**src/rtl/morse_uart_decoder.sv**
```systemverilog
// Morse decoder with UART output. Button mode takes discrete dot/dash/space
// pulses; timed mode classifies a keyed carrier line against DOT_TICKS.
// Decoded ASCII is buffered in a small FIFO and sent as 8N1 serial.
// Ports:
//   clk, rst_n            clock, async active-low reset
//   mode                  0 = button mode, 1 = timed mode
//   dot_inp .. word_space_inp  button inputs (async, rising edge)
//   rx_cw                 timed-mode key line (async, high = key down)
//   tx                    UART 8N1 output, idle high
//   char_out/char_valid   last pushed ASCII value / one-cycle push pulse
//   fifo_full, overflow   FIFO full / sticky dropped-push flag
//   busy                  UART frame in progress
module morse_uart_decoder #(
  parameter int unsigned BAUD_DIV   = 87,
  parameter int unsigned MAX_SYMS   = 6,
  parameter int unsigned FIFO_DEPTH = 4,
  parameter int unsigned DOT_TICKS  = 1000
) (
  input  logic       clk,
  input  logic       rst_n,
  input  logic       mode,
  input  logic       dot_inp,
  input  logic       dash_inp,
  input  logic       char_space_inp,
  input  logic       word_space_inp,
  input  logic       rx_cw,
  output logic       tx,
  output logic [7:0] char_out,
  output logic       char_valid,
  output logic       fifo_full,
  output logic       overflow,
  output logic       busy
);
  localparam int unsigned AW   = $clog2(FIFO_DEPTH);
  localparam int unsigned CNTW = AW + 1;
  localparam int unsigned CW   = $clog2(7 * DOT_TICKS + 1);
  localparam int unsigned BW   = $clog2(BAUD_DIV);
  localparam int unsigned LW   = 3;

  typedef enum logic {U_IDLE, U_SEND} uart_state_e;

  // Input synchronisers; third stage gives the previous synchronised value.
  logic [5:0] sync1_q, sync2_q, sync3_q;
  logic [3:0] btn_edge_q;
  always_ff @(posedge clk or negedge rst_n) begin
    if (!rst_n) begin
      sync1_q    <= '0;
      sync2_q    <= '0;
      sync3_q    <= '0;
      btn_edge_q <= '0;
    end else begin
      sync1_q    <= {mode, rx_cw, word_space_inp, char_space_inp, dash_inp, dot_inp};
      sync2_q    <= sync1_q;
      sync3_q    <= sync2_q;
      btn_edge_q <= sync2_q[3:0] & ~sync3_q[3:0];
    end
  end

  logic mode_s, mode_chg, rx_s, rx_tog, rx_fall;
  assign mode_s   = sync2_q[5];
  assign mode_chg = sync2_q[5] ^ sync3_q[5];
  assign rx_s     = sync2_q[4];
  assign rx_tog   = sync2_q[4] ^ sync3_q[4];
  assign rx_fall  = sync3_q[4] & ~sync2_q[4];

  logic [CW-1:0]       tcnt_q;
  logic                armed_q;
  logic [MAX_SYMS-1:0] sym_q;
  logic [LW-1:0]       len_q;
  logic                bad_q, space_pend_q, last_space_q;
  logic                elem_v_c, elem_dash_c, char_end_c, word_end_c;
  logic                push_c;
  logic [7:0]          push_data_c;

  function automatic logic [7:0] morse_lookup(input logic [LW-1:0] n, input logic [4:0] p);
    case ({n, p})
      {3'd1, 5'b00000}: morse_lookup = 8'h45; // E
      {3'd1, 5'b00001}: morse_lookup = 8'h54; // T
      {3'd2, 5'b00000}: morse_lookup = 8'h49; // I
      {3'd2, 5'b00001}: morse_lookup = 8'h41; // A
      {3'd2, 5'b00010}: morse_lookup = 8'h4E; // N
      {3'd2, 5'b00011}: morse_lookup = 8'h4D; // M
      {3'd3, 5'b00000}: morse_lookup = 8'h53; // S
      {3'd3, 5'b00001}: morse_lookup = 8'h55; // U
      {3'd3, 5'b00010}: morse_lookup = 8'h52; // R
      {3'd3, 5'b00011}: morse_lookup = 8'h57; // W
      {3'd3, 5'b00100}: morse_lookup = 8'h44; // D
      {3'd3, 5'b00101}: morse_lookup = 8'h4B; // K
      {3'd3, 5'b00110}: morse_lookup = 8'h47; // G
      {3'd3, 5'b00111}: morse_lookup = 8'h4F; // O
      {3'd4, 5'b00000}: morse_lookup = 8'h48; // H
      {3'd4, 5'b00001}: morse_lookup = 8'h56; // V
      {3'd4, 5'b00010}: morse_lookup = 8'h46; // F
      {3'd4, 5'b00100}: morse_lookup = 8'h4C; // L
      {3'd4, 5'b00110}: morse_lookup = 8'h50; // P
      {3'd4, 5'b00111}: morse_lookup = 8'h4A; // J
      {3'd4, 5'b01000}: morse_lookup = 8'h42; // B
      {3'd4, 5'b01001}: morse_lookup = 8'h58; // X
      {3'd4, 5'b01010}: morse_lookup = 8'h43; // C
      {3'd4, 5'b01011}: morse_lookup = 8'h59; // Y
      {3'd4, 5'b01100}: morse_lookup = 8'h5A; // Z
      {3'd4, 5'b01101}: morse_lookup = 8'h51; // Q
      {3'd5, 5'b11111}: morse_lookup = 8'h30;
      {3'd5, 5'b01111}: morse_lookup = 8'h31;
      {3'd5, 5'b00111}: morse_lookup = 8'h32;
      {3'd5, 5'b00011}: morse_lookup = 8'h33;
      {3'd5, 5'b00001}: morse_lookup = 8'h34;
      {3'd5, 5'b00000}: morse_lookup = 8'h35;
      {3'd5, 5'b10000}: morse_lookup = 8'h36;
      {3'd5, 5'b11000}: morse_lookup = 8'h37;
      {3'd5, 5'b11100}: morse_lookup = 8'h38;
      {3'd5, 5'b11110}: morse_lookup = 8'h39;
      default:          morse_lookup = 8'h3F;
    endcase
  endfunction

  // Timed-mode duration counter. armed_q keeps an idle line from emitting
  // char/word ends until at least one element has been keyed.
  always_ff @(posedge clk or negedge rst_n) begin
    if (!rst_n) begin
      tcnt_q  <= '0;
      armed_q <= 1'b0;
    end else if (mode_chg || !mode_s) begin
      tcnt_q  <= '0;
      armed_q <= 1'b0;
    end else begin
      if (rx_tog)                             tcnt_q <= CW'(1);
      else if (tcnt_q != CW'(7 * DOT_TICKS))  tcnt_q <= tcnt_q + CW'(1);
      if (rx_fall)         armed_q <= 1'b1;
      else if (word_end_c) armed_q <= 1'b0;
    end
  end

  // Event decode: one element/char end/word end per cycle.
  always_comb begin
    elem_v_c    = 1'b0;
    elem_dash_c = 1'b0;
    char_end_c  = 1'b0;
    word_end_c  = 1'b0;
    if (!mode_chg) begin
      if (mode_s) begin
        elem_v_c    = rx_fall;
        elem_dash_c = (tcnt_q >= CW'(2 * DOT_TICKS));
        char_end_c  = armed_q && !rx_tog && !rx_s && (tcnt_q == CW'(3 * DOT_TICKS - 1));
        word_end_c  = armed_q && !rx_tog && !rx_s && (tcnt_q == CW'(7 * DOT_TICKS - 1));
      end else if (btn_edge_q[3]) begin
        word_end_c = 1'b1;
      end else if (btn_edge_q[2]) begin
        char_end_c = 1'b1;
      end else if (btn_edge_q[1] || btn_edge_q[0]) begin
        elem_v_c    = 1'b1;
        elem_dash_c = btn_edge_q[1];
      end
    end
  end

  // Push selection; the deferred space of a word end takes its own cycle.
  always_comb begin
    push_c      = 1'b0;
    push_data_c = 8'h00;
    if (space_pend_q) begin
      push_c      = 1'b1;
      push_data_c = 8'h20;
    end else if ((char_end_c || word_end_c) && (len_q != '0)) begin
      push_c      = 1'b1;
      push_data_c = bad_q ? 8'h3F : morse_lookup(len_q, sym_q[4:0]);
    end else if (word_end_c && !last_space_q) begin
      push_c      = 1'b1;
      push_data_c = 8'h20;
    end
  end

  // Symbol register and word-space bookkeeping.
  always_ff @(posedge clk or negedge rst_n) begin
    if (!rst_n) begin
      sym_q        <= '0;
      len_q        <= '0;
      bad_q        <= 1'b0;
      space_pend_q <= 1'b0;
      last_space_q <= 1'b0;
    end else begin
      space_pend_q <= word_end_c && (len_q != '0);
      if (mode_chg || ((char_end_c || word_end_c) && (len_q != '0))) begin
        sym_q <= '0;
        len_q <= '0;
        bad_q <= 1'b0;
      end else if (elem_v_c) begin
        if (len_q == LW'(MAX_SYMS)) begin
          bad_q <= 1'b1;
        end else begin
          sym_q <= {sym_q[MAX_SYMS-2:0], elem_dash_c};
          len_q <= len_q + LW'(1);
        end
      end
      if (push_c && (push_data_c == 8'h20)) last_space_q <= 1'b1;
      if (elem_v_c)                         last_space_q <= 1'b0;
    end
  end

  // FIFO
  logic [7:0]      mem_q [FIFO_DEPTH];
  logic [AW-1:0]   wr_ptr_q, rd_ptr_q;
  logic [CNTW-1:0] count_q, count_d;
  logic            pop_c, accept_c, fifo_empty_c;

  assign fifo_empty_c = (count_q == '0);

  always_comb begin
    accept_c = push_c && (!fifo_full || pop_c);
    count_d  = count_q + CNTW'(accept_c) - CNTW'(pop_c);
  end

  always_ff @(posedge clk) begin
    if (accept_c) mem_q[wr_ptr_q] <= push_data_c;
  end

  always_ff @(posedge clk or negedge rst_n) begin
    if (!rst_n) begin
      wr_ptr_q   <= '0;
      rd_ptr_q   <= '0;
      count_q    <= '0;
      fifo_full  <= 1'b0;
      overflow   <= 1'b0;
      char_out   <= 8'h00;
      char_valid <= 1'b0;
    end else begin
      char_valid <= push_c;
      if (push_c)                         char_out <= push_data_c;
      if (push_c && !accept_c)            overflow <= 1'b1;
      if (accept_c)                       wr_ptr_q <= wr_ptr_q + AW'(1);
      if (pop_c)                          rd_ptr_q <= rd_ptr_q + AW'(1);
      count_q   <= count_d;
      fifo_full <= (count_d == CNTW'(FIFO_DEPTH));
    end
  end

  // UART transmitter
  uart_state_e   state_q, state_d;
  logic [BW-1:0] baud_q;
  logic [3:0]    bit_q;
  logic [8:0]    shift_q;
  logic          baud_end_c;

  assign baud_end_c = (baud_q == BW'(BAUD_DIV - 1));

  always_comb begin
    state_d = state_q;
    pop_c   = 1'b0;
    case (state_q)
      U_IDLE: begin
        if (!fifo_empty_c) begin
          pop_c   = 1'b1;
          state_d = U_SEND;
        end
      end
      U_SEND: begin
        if (baud_end_c && (bit_q == 4'd9)) begin
          if (!fifo_empty_c) pop_c   = 1'b1;
          else               state_d = U_IDLE;
        end
      end
      default: state_d = U_IDLE;
    endcase
  end

  always_ff @(posedge clk or negedge rst_n) begin
    if (!rst_n) state_q <= U_IDLE;
    else        state_q <= state_d;
  end

  always_ff @(posedge clk or negedge rst_n) begin
    if (!rst_n) begin
      tx      <= 1'b1;
      busy    <= 1'b0;
      baud_q  <= '0;
      bit_q   <= '0;
      shift_q <= '1;
    end else if (pop_c) begin
      tx      <= 1'b0;
      busy    <= 1'b1;
      baud_q  <= '0;
      bit_q   <= '0;
      shift_q <= {1'b1, mem_q[rd_ptr_q]};
    end else if (state_q == U_SEND) begin
      if (baud_end_c) begin
        baud_q <= '0;
        if (bit_q == 4'd9) begin
          tx   <= 1'b1;
          busy <= 1'b0;
        end else begin
          tx      <= shift_q[0];
          shift_q <= {1'b1, shift_q[8:1]};
          bit_q   <= bit_q + 4'd1;
        end
      end else begin
        baud_q <= baud_q + BW'(1);
      end
    end
  end

endmodule

```
**config.mk**
```make
export PLATFORM = ihp-sg13g2
export DESIGN_NAME = morse_uart_decoder
export DESIGN_NICKNAME = d
export VERILOG_FILES = /design/src/rtl/morse_uart_decoder.sv
export SDC_FILE = /design/constraint.sdc
export NUM_CORES = 1
export LEC_CHECK = 0
export BUFFER_PORTS_ARGS = -buffer_cell sg13g2_buf_4
export CAP_MARGIN = 25
export CORE_ASPECT_RATIO = 1.4
export CORE_UTILIZATION = 55
export CTS_BUF_LIST = sg13g2_buf_8
export CTS_CLUSTER_SIZE = 8
export DETAILED_ROUTE_END_ITERATION = 10
export GPL_TIMING_DRIVEN = 0
export HOLD_SLACK_MARGIN = 0.1
export PLACE_DENSITY = 0.78
export SYNTH_ARGS = -nofsm -noshare
export SYNTH_HDL_FRONTEND = slang
export SYNTH_SLANG_ARGS = --single-unit
export TNS_END_PERCENT = 1
```
**constraint.sdc**
```tcl
create_clock -name clk -period 1.5 [get_ports clk]
set_input_delay 0.075 -clock clk [delete_from_list [all_inputs] [get_ports clk]]
set_output_delay 0.075 -clock clk [all_outputs]
set_load 0.005 [all_outputs]
```
**ihp-sg13g2_excerpts/config.mk**
```make
# Some lines of ihp-sg13g2/config.mk
# The design's config.mk overrides what is set with ?=.
export DONT_USE_CELLS += \
sg13g2_lgcp_1 \
sg13g2_sighold \
sg13g2_slgcp_1 \
sg13g2_dfrbp_2
export CORE_MARGIN ?= 17.5
export PLACE_DENSITY ?= 0.65
export MIN_ROUTING_LAYER    ?= Metal2
export MAX_ROUTING_LAYER    ?= Metal5
```
**ihp-sg13g2_excerpts/tech.lef**
```lef
# Some lines of ihp-sg13g2/lef/sg13g2_tech.lef
LAYER Metal2
  TYPE ROUTING ;
  DIRECTION VERTICAL ;
  PITCH 0.48 ;
  WIDTH 0.20 ;
END Metal2
LAYER Metal3
  TYPE ROUTING ;
  DIRECTION HORIZONTAL ;
  PITCH 0.42 ;
  WIDTH 0.20 ;
END Metal3
LAYER Metal4
  TYPE ROUTING ;
  DIRECTION VERTICAL ;
  PITCH 0.48 ;
  WIDTH 0.20 ;
END Metal4
LAYER Metal5
  TYPE ROUTING ;
  DIRECTION HORIZONTAL ;
  PITCH 0.42 ;
  WIDTH 0.20 ;
END Metal5
# Some lines of ihp-sg13g2/lef/sg13g2_stdcell.lef
SITE CoreSite
  CLASS CORE ;
  SIZE 0.48 BY 3.78 ;
END CoreSite
```
**ihp-sg13g2_excerpts/setRC.tcl**
```tcl
# Some lines of ihp-sg13g2/setRC.tcl
# Resistance in kohm and capacitance in pF, per um of wire. Final timing uses extracted values instead.
set_layer_rc -layer Metal2 -resistance 2.53519E-03 -capacitance 1.69121E-04
set_layer_rc -layer Metal3 -resistance 1.54329E-03 -capacitance 1.82832E-04
set_layer_rc -layer Metal4 -resistance 6.31424E-04 -capacitance 1.66454E-04
set_layer_rc -layer Metal5 -resistance 6.84051E-04 -capacitance 8.57431E-05
set_wire_rc -signal -resistance 2.07259E-03 -capacitance 1.73072E-04
set_wire_rc -clock -resistance 2.48603E-03 -capacitance 1.44812E-04
```
**ihp-sg13g2_excerpts/cells.lib**
```liberty
/* An excerpt, not the whole library; the values are those that the flow read. It holds, for a
   selection of cell families, the type with the most instances after synthesis. Some cells of the
   worst setup path after synthesis are included. Delay tables are given for some arcs of that path.
   Of an arc's conditions, only those that set its delay on the path are kept. Other cells,
   attributes and tables are omitted. */
/* ihp-sg13g2/lib/sg13g2_stdcell_typ_1p20V_25C.lib */
library (sg13g2_stdcell_typ_1p20V_25C) {
  delay_model : table_lookup;
  capacitive_load_unit (1,pf);
  leakage_power_unit : "1pW";
  time_unit : "1ns";
  voltage_unit : "1V";
  nom_temperature : 25;
  nom_voltage : 1.2;
  operating_conditions (sg13g2_stdcell_typ_1p20V_25C) {
    process : 1;
    temperature : 25;
    voltage : 1.2;
  }
  lu_table_template (TIMING_DELAY_7x7ds1) {
    variable_1 : input_net_transition;
    variable_2 : total_output_net_capacitance;
  }
  cell (sg13g2_buf_4) {
    area : 14.5152;
    pin (X) {
      direction : "output";
      function : "A";
      timing () {
        related_pin : "A";
        timing_sense : positive_unate;
        timing_type : combinational;
        cell_rise (TIMING_DELAY_7x7ds1) {
          index_1 ("0.0186, 0.0966, 0.174, 0.3294, 0.6408, 1.263, 2.5074");
          index_2 ("0.001, 0.0936, 0.156, 0.2592, 0.432, 0.72, 1.2");
          values ( \
            "0.0708627, 0.146472, 0.190494, 0.262318, 0.382614, 0.582578, 0.915767", \
            "0.112562, 0.189354, 0.233147, 0.305124, 0.425221, 0.625319, 0.958699", \
            "0.142069, 0.221334, 0.264958, 0.336668, 0.456993, 0.657009, 0.989728", \
            "0.186016, 0.270647, 0.313167, 0.384914, 0.504516, 0.704125, 1.03711", \
            "0.250398, 0.343617, 0.387176, 0.458528, 0.576566, 0.774763, 1.10751", \
            "0.343592, 0.452729, 0.497676, 0.567669, 0.685707, 0.882699, 1.21466", \
            "0.476174, 0.609273, 0.659483, 0.731131, 0.84833, 1.04444, 1.3752" \
          );
        }
      }
    }
    pin (A) {
      direction : "input";
      capacitance : 0.00370215;
    }
  }
  cell (sg13g2_dfrbpq_1) {
    area : 48.9888;
    cell_leakage_power : 510.516;
    pin (Q) {
      direction : "output";
      function : "IQ";
    }
    pin (CLK) {
      direction : "input";
      capacitance : 0.00276968;
    }
    pin (D) {
      direction : "input";
      capacitance : 0.00141962;
    }
    pin (RESET_B) {
      direction : "input";
      capacitance : 0.00508666;
    }
    ff (IQ,IQN) {
      clear : "RESET_B'";
      clocked_on : "CLK";
      next_state : "D";
    }
  }
  cell (sg13g2_inv_1) {
    area : 5.4432;
    cell_leakage_power : 63.0032;
    pin (Y) {
      direction : "output";
      function : "!(A)";
    }
    pin (A) {
      direction : "input";
      capacitance : 0.00286745;
    }
  }
  cell (sg13g2_mux2_1) {
    area : 18.144;
    cell_leakage_power : 246.339;
    pin (X) {
      direction : "output";
      function : "(!S*A0)+(S*A1)";
      timing () {
        related_pin : "S";
        timing_sense : negative_unate;
        timing_type : combinational;
        when : "(A0 * !A1)";
        cell_fall (TIMING_DELAY_7x7ds1) {
          index_1 ("0.0186, 0.0966, 0.174, 0.3294, 0.6408, 1.263, 2.5074");
          index_2 ("0.001, 0.0234, 0.039, 0.0648, 0.108, 0.18, 0.3");
          values ( \
            "0.138607, 0.204684, 0.240811, 0.299048, 0.395457, 0.555442, 0.821987", \
            "0.171992, 0.237997, 0.274246, 0.332492, 0.428918, 0.58914, 0.855724", \
            "0.193266, 0.259153, 0.295551, 0.353757, 0.450214, 0.610351, 0.876965", \
            "0.223782, 0.289763, 0.326061, 0.384371, 0.480781, 0.640974, 0.90745", \
            "0.268417, 0.334422, 0.370815, 0.429111, 0.525507, 0.685743, 0.952196", \
            "0.330238, 0.396961, 0.433315, 0.491585, 0.588106, 0.748273, 1.01484", \
            "0.412935, 0.481315, 0.517845, 0.576458, 0.672935, 0.833431, 1.0999" \
          );
        }
      }
    }
    pin (A0) {
      direction : "input";
      capacitance : 0.00278055;
    }
    pin (A1) {
      direction : "input";
      capacitance : 0.00288461;
    }
    pin (S) {
      direction : "input";
      capacitance : 0.00505031;
    }
  }
  cell (sg13g2_nor2_1) {
    area : 7.2576;
    cell_leakage_power : 82.9235;
    pin (Y) {
      direction : "output";
      function : "!(A+B)";
    }
    pin (A) {
      direction : "input";
      capacitance : 0.00304068;
    }
    pin (B) {
      direction : "input";
      capacitance : 0.00291906;
    }
  }
  cell (sg13g2_nor3_2) {
    area : 16.3296;
    pin (Y) {
      direction : "output";
      function : "!(A+B+C)";
      timing () {
        related_pin : "B";
        timing_sense : negative_unate;
        timing_type : combinational;
        cell_rise (TIMING_DELAY_7x7ds1) {
          index_1 ("0.0186, 0.0966, 0.174, 0.3294, 0.6408, 1.263, 2.5074");
          index_2 ("0.001, 0.0468, 0.078, 0.1296, 0.216, 0.36, 0.6");
          values ( \
            "0.0646975, 0.269395, 0.406645, 0.633352, 1.01275, 1.64505, 2.69874", \
            "0.0892436, 0.298488, 0.43628, 0.663492, 1.04352, 1.67575, 2.72967", \
            "0.103805, 0.324675, 0.46273, 0.689967, 1.07028, 1.70316, 2.75697", \
            "0.121817, 0.374676, 0.516109, 0.744561, 1.12484, 1.75806, 2.81241", \
            "0.144463, 0.459076, 0.61494, 0.853322, 1.23753, 1.87139, 2.92623", \
            "0.178861, 0.584793, 0.771326, 1.04058, 1.44919, 2.09473, 3.1501", \
            "0.233236, 0.762208, 1.00207, 1.33103, 1.8054, 2.50736, 3.5984" \
          );
        }
      }
    }
    pin (A) {
      direction : "input";
      capacitance : 0.00575969;
    }
    pin (B) {
      direction : "input";
      capacitance : 0.0057518;
    }
    pin (C) {
      direction : "input";
      capacitance : 0.00557185;
    }
  }
}
```
* After elaboration in Yosys (flattened, before gate mapping)
Memory sizes are Yosys's and may differ from the RTL's. Cells that the tools add are included.
Storage, ports and cells: bits in registers 88, memory bits (writable) 32, input port bits 8, output and inout port bits 13, word-level logic and storage cells 192, memories 1
Memories:
- mem_q | depth 4, width 8, read ports 1, clocked after Yosys merged registers in 0, wr ports 1, line 201 | logic [7:0] mem_q [FIFO_DEPTH];
Cells by class: add/subtract/negate cells 8, $lt $le $gt $ge 1, equal/unequal tests 46, muxes and demuxes 68, bitwise gates (word level) 7, reductions and logical operators 37
Operators by type and width (number):
- case mux 7 bit (36 select lines) | 1
- == test 8 bit (second input constant) | 22
- == test 8 x 7 -> 1 bit (second input constant) | 12
- 2-to-1 mux 1 bit | 41
- 2-to-1 mux 13 bit | 3
- 2-to-1 mux 9 bit | 4
- == test 8 x 6 -> 1 bit (second input constant) | 3
- 2-to-1 mux 8 bit | 3
- 2-to-1 mux 7 bit | 3
- 2-to-1 mux 4 bit | 4
- 2-to-1 mux 5 bit | 3
- adder 13 x 1 -> 13 bit (second input constant) | 1
- == test 13 x 12 -> 1 bit (second input constant) | 1
- == test 13 bit (second input constant) | 1
- greater-or-equal comparator 13 x 11 -> 1 bit (second input constant) | 1
- inequality test 13 bit (second input constant) | 1
- nonzero test 2 bit | 6
- logical AND 1 bit | 11
- 2-to-1 mux 3 bit | 3
- nonzero test 3 bit | 3
- adder 7 x 1 -> 7 bit (second input constant) | 1
- == test 7 bit (second input constant) | 1
- == test 3 bit (second input constant) | 2
- logical NOT 1 bit | 6
- other kinds (18) | 30

* Longest topological paths before layout
depth in word-level cells 15, gate-level depth with buffers 9, mapped depth without buffers 8

* Worst setup path before layout
Ideal clock, no wire load.
path type reg2reg, start register tcnt_q[1], end memory mem_q[0][4], library setup time 122 ps, arrival time 1331 ps, required time 1378 ps, slack 47 ps, cell stages (with the launch flop) 9, buffers on the path 1, period minus slack after synthesis 1453 ps, cells stage by stage dfrbpq_1 nand3_1 or4_1 nor4_1 nor4_2 nor3_2 nor2b_1 buf_4 mux2_1
On the way: word-level cells in the longest chain between the ends 11, elaborated cells on any way between the ends 19, those cells by class eq/ne (2); mux (11); reduce/logical (6)
Ends and longest elaborated chain:
- from (decl) | line 66 | logic [CW-1:0] tcnt_q;
- from (signal assigned) | line 128 | else if (tcnt_q != CW'(7 * DOT_TICKS)) tcnt_q <= tcnt_q + CW'(1);
- == test 13 bit or == test 13 x 12 -> 1 bit (tied branches) | line 145, 144
- logical AND 1 bit, on equally long branches | line 145, 144
- 2-to-1 mux 1 bit | line 141 | if (mode_s) begin
- 2-to-1 mux 1 bit | line 140 | if (!mode_chg) begin
- logical AND 1 bit or logical OR 1 bit (tied branches) | line 167, 164
- 2-to-1 mux 1 bit or logical AND 1 bit (tied branches) | line 167, 164
- 2-to-1 mux 1 bit | line 164 | end else if ((char_end_c || word_end_c) && (len_q != '0)) begin
- 2-to-1 mux 1 bit | line 161 | if (space_pend_q) begin
- logical AND 1 bit | line 209 | accept_c = push_c && (!fifo_full || pop_c);
- 2-to-1 mux 1 bit | line 214 | if (accept_c) mem_q[wr_ptr_q] <= push_data_c;
- 2-to-1 mux 1 bit (implied by the code) | line 214
- to (decl) | line 201
Parallel ways exist; a longest one is shown, timed or not.

* Worst setup path after layout
start register sync3_q[4], end memory mem_q[0][0]
On the way: word-level cells in the longest chain between the ends 14, elaborated cells on any way between the ends 21, those cells by class mux (11); bitwise (1); reduce/logical (9)
Ends and longest elaborated chain:
- from (decl) | line 43 | logic [5:0] sync1_q, sync2_q, sync3_q;
- from (signal assigned) | line 54 | sync3_q <= sync2_q;
- bitwise XOR 1 bit (*) | line 63 | assign rx_tog = sync2_q[4] ^ sync3_q[4];
- logical NOT 1 bit (*) | line 144, 145
- logical AND 1 bit (*) (2 in series) | line 144, 145
- logical AND 1 bit, on equally long branches | line 145, 144
- 2-to-1 mux 1 bit | line 141
- 2-to-1 mux 1 bit | line 140
- logical AND 1 bit or logical OR 1 bit (tied branches) | line 167, 164
- 2-to-1 mux 1 bit or logical AND 1 bit (tied branches) | line 167, 164
- 2-to-1 mux 1 bit | line 164
- 2-to-1 mux 1 bit | line 161
- logical AND 1 bit | line 209
- 2-to-1 mux 1 bit | line 214
- 2-to-1 mux 1 bit (implied by the code) | line 214
Mark *: on every way between the ends. The rest lies on a longest branch, timed or not.

* Use of the excerpt's cells after synthesis
Cells by type:
- dfrbpq_1 | number 114, area of all instances 5584.7 µm²
- nor2_1 | number 64, area of all instances 464.5 µm²
- inv_1 | number 32, area of all instances 174.2 µm²
- mux2_1 | number 31, area of all instances 562.5 µm²
- nor3_2 | number 3, area of all instances 49.0 µm²
- buf_4 | number 2, area of all instances 29.0 µm²
- types not in the excerpt (32) | number 303, area of all instances 3300.1 µm²
- all cells | number 549, area of all instances 10164.0 µm²

* Worst setup path after synthesis, arc by arc
Ideal clock, no wire load.
Launch: path type reg2reg, launch clock arrival 0.0000 ns
Arcs:
- dfrbpq_1 | pins CLK->Q, transitions rise->rise, input slew 0.0000 ns, fanout 5, load 0.0174 pF, arc delay 0.1950 ns, output arrival 0.1950 ns
- nand3_1 | pins B->Y, transitions rise->fall, input slew 0.0800 ns, fanout 3, load 0.0104 pF, arc delay 0.1336 ns, output arrival 0.3286 ns
- or4_1 | pins C->X, transitions fall->fall, input slew 0.1162 ns, fanout 3, load 0.0092 pF, arc delay 0.2293 ns, output arrival 0.5579 ns
- nor4_1 | pins B->Y, transitions fall->rise, input slew 0.0622 ns, fanout 1, load 0.0057 pF, arc delay 0.1813 ns, output arrival 0.7392 ns
- nor4_2 | pins D->Y, transitions rise->fall, input slew 0.1636 ns, fanout 5, load 0.0227 pF, arc delay 0.1032 ns, output arrival 0.8424 ns
- nor3_2 | pins B->Y, transitions fall->rise, input slew 0.0719 ns, fanout 2, load 0.0049 pF, arc delay 0.0991 ns, output arrival 0.9415 ns
- nor2b_1 | pins B_N->Y, transitions rise->rise, input slew 0.0779 ns, fanout 1, load 0.0039 pF, arc delay 0.1142 ns, output arrival 1.0556 ns
- buf_4 | pins A->X, transitions rise->rise, input slew 0.0582 ns, fanout 7, load 0.0357 pF, arc delay 0.1206 ns, output arrival 1.1762 ns
- mux2_1 | pins S->X, transitions rise->fall, input slew 0.0532 ns, fanout 1, load 0.0014 pF, arc delay 0.1547 ns, output arrival 1.3309 ns
End of the path: arrival time 1.3309 ns, required time 1.3775 ns, slack 0.0466 ns

==> flow_summary.toml <==
[run_status]
status = "finished with violations"
failed_checks = "fanout limit, setup timing"

[clocking]
h-tree-depth = 5
tritoncts = "built"
clock_path_buffers = 3
cts_made_buffers = 49
cts.sinks = 114
clk_latency_ns = 0.30
cts-root-buf = "buf_8"
clk_pin_slew_worst_paths_ns = 0.02

[power]
irDropWorstVdd_mv = 10.5
internal_power_uw = 7760
p_leak_uw = 0.438
p_per_area_nw_per_um2 = 743
p_clk_share_pct = 37.0
combPwrFrac_pct = 11.2
p_sw_share_pct = 18.4
seqPwrFrac_pct = 51.8
power_switching_uw = 1750
power.total_uw = 9510

[timing]
setup_tns_ns = -0.480
drv_slew = 0
drv_fanout = 1
period_share_pct = 103
worstMarginPinSlew_ns = 0.349
fin_hold_ws_ns = 0.190
max_freq_mhz = 646
timing.final.ws_setup_ns = -0.0475
fin_worst_skew_ns = 0.00827
hold_violations = 0
finalCriticalPeriod_ns = 1.55
setup_viol = 23
slew_headroom_pct = 86.1
rsz0062_at_grt = "yes"

[yosys]
synthCells = 549
synth.area.top_cells = "dfrbpq_1, mux2_1, nor2_1"
ys_types = 38
seq_area_frac_synth_pct = 54.9
syn_area_um2 = 10200
yosysWarnings = 1
syn_avg_cell_area_um2 = 18.5
synth_top_area_share_pct = 54.9
synth_seq_cells = 114
yosys.area.top_type = "dfrbpq_1"
synth_ff_type = "dfrbpq_1"

[drt]
drc = 0
avgRoutedWirePerCell_um = 25.0
via_count = 4511
drt_iter0_drc = 265
drtAntennaViolNets = 0
first_pass_iters = 5
avgViaCountPerCell = 6.25
finalWirelength_mm = 18.0

[setup_path]
path_class = "register to register"
crit_required_ns = 1.67
reg2reg_depth = 9
crit_arrival_ns = 1.72
crit_fanout = 7
r2r_slack_ns = -0.05
cp-start-kind = "register"
crit_path_end_kind = "register"

[place]
place_hpwl_mm = 12.1
place_congestion = 0.467
dp_cells = 628
port-buffer-count = 19
placedInstanceArea_um2 = 10900

[hold_path]
min_path_cells = 0
hold_path.class = "register to register"

[job]
maxCapViolCount = 0

[cells_and_area]
fin_cells = 722
n_antenna_cell = 0
drive_gt1_share_pct = 22.2
final_area_um2 = 12800
final_cell_mix = "dfrbpq_1, nor2_1, buf_8, buf_1, inv_1"
nets = 718
final_common_cell = "dfrbpq_1"
area_growth_pct = 26.0

[die]
taps = 0
ios = 21
die_w_um = 150
start_util_pct = 56.0
die_h_um = 196
rows = 42
die_area_um2 = 29400
core-area_um2 = 18100

[global_routing]
grt_pass1_vias = 4485
grt_start_max_net_pins = 17
grt_pass1_wl_mm = 28.9
grt_antenna_before_repair = 0
grt_overflow = 0
track_usage_pct = 8.48
layout make-up:
cell class / instances / area, um2
plain buffers: 30 / 357
clock buffers: 49 / 1160
clock inverters: 14 / 76.2
fillers: 759 / 5330
inverters: 33 / 187
multi-input cells: 366 / 4250
flip-flops and latches: 114 / 5610
tie cells: 29 / 210
repair buffers: 87 / 960
synthesized netlist by cell type, drive strengths merged (7+ instances only):
cell type  count
buf           34
xor2          12
mux2          31
a21o          11
a221oi        11
a22oi          8
nand2b        20
o21ai         24
nor2b         24
dfrbpq       114
nand2         28
nand3b         8
inv           33
a21oi         24
nor2          67
mux4           7
nand3         11
xnor2         20
nor4          15
nor3          15
and2           9
critical path: stages (launching register included):
cell      delay [ns]
dfrbpq_1        0.19
nand2b_1        0.12
or4_1           0.24
nor4_2          0.17
nor4_2          0.08
buf_2           0.12
nor3_2          0.10
nor2b_2         0.14
buf_8           0.10
mux2_1          0.16
power by group through the flow:
| stage | sequential, uW | combinational [uW] | clock (uW) |
|---|---|---|---|
| 6_report | 4930 | 1060 | 3520 |
| 5_1_grt | 4970 | 1160 | 3700 |
| 4_1_cts | 4920 | 1050 | 3530 |
| 3_5_place_dp | 4950 | 988 | 0 |
| 3_3_place_gp | 4930 | 942 | 0 |
| 2_1_floorplan | 4890 | 746 | 0 |
per-layer routing:
metal	wire [um]	up-vias	share of wire, %	global-route usage, %
Metal2	10600	2019	59	23.6
Metal5	25	-	0.14	0
Metal1	-	2294	-	-
Metal3	6390	190	35	11.3
Metal4	1020	8	5.7	0.211
cell families (layout without fill, tap and decap cells):
logic type | count (synthesis) | after routing | share of synthesized area (%)
simple gates | 218 | 218 | 19.4
buf+inv | 67 | 213 | 4.66
compound gates | 78 | 78 | 8.14
flops | 114 | 114 | 54.9
mux | 38 | 38 | 8.16
xor+xnor | 32 | 32 | 4.57
other cells | 2 | 29 | 0.143
through the flow:
| step | setup slack (ns) | util [%] |
|---|---|---|
| after floorplan | 0.0466 | - |
| after global placement | -0.143 | 58.6 |
| after detailed placement | -0.347 | 60.0 |
| after CTS | 0.00227 | 69.5 |
| after global routing | -0.146 | 70.6 |
| final | -0.0475 | 70.6 |
registers in the layout (all words and copies together) (netlist names), 2 cells and up:
register,cells
baud_q,7
bit_q,4
btn_edge_q,4
char_out,7
count_q,3
len_q,3
mem_q,28
rd_ptr_q,2
shift_q,8
sym_q,5
sync1_q,6
sync2_q,6
sync3_q,6
tcnt_q,13
wr_ptr_q,2
worst paths after layout:
| path | start | endpoint |
|---|---|---|
| setup / recovery | sync3_q[4] | mem_q[0][0] |
| hold / removal | sync1_q[5] | sync2_q[5] |
| setup reg to reg | sync3_q[4] | mem_q[0][0] |
| hold reg to reg | sync1_q[5] | sync2_q[5] |
| max in group asynchronous | rst_n | sync2_q[3] |
| min in group asynchronous | rst_n | tcnt_q[12] |
repair_timing:
item,CTS,global route
hold buffers,6,0
gates cloned,0,0
endpoints found under the hold margin,6,0
pin swaps,20,18
setup buffers,25,4
setup endpoints to repair,55,56
gates resized for setup,52,37
Power figures use the tool's default switching activity.
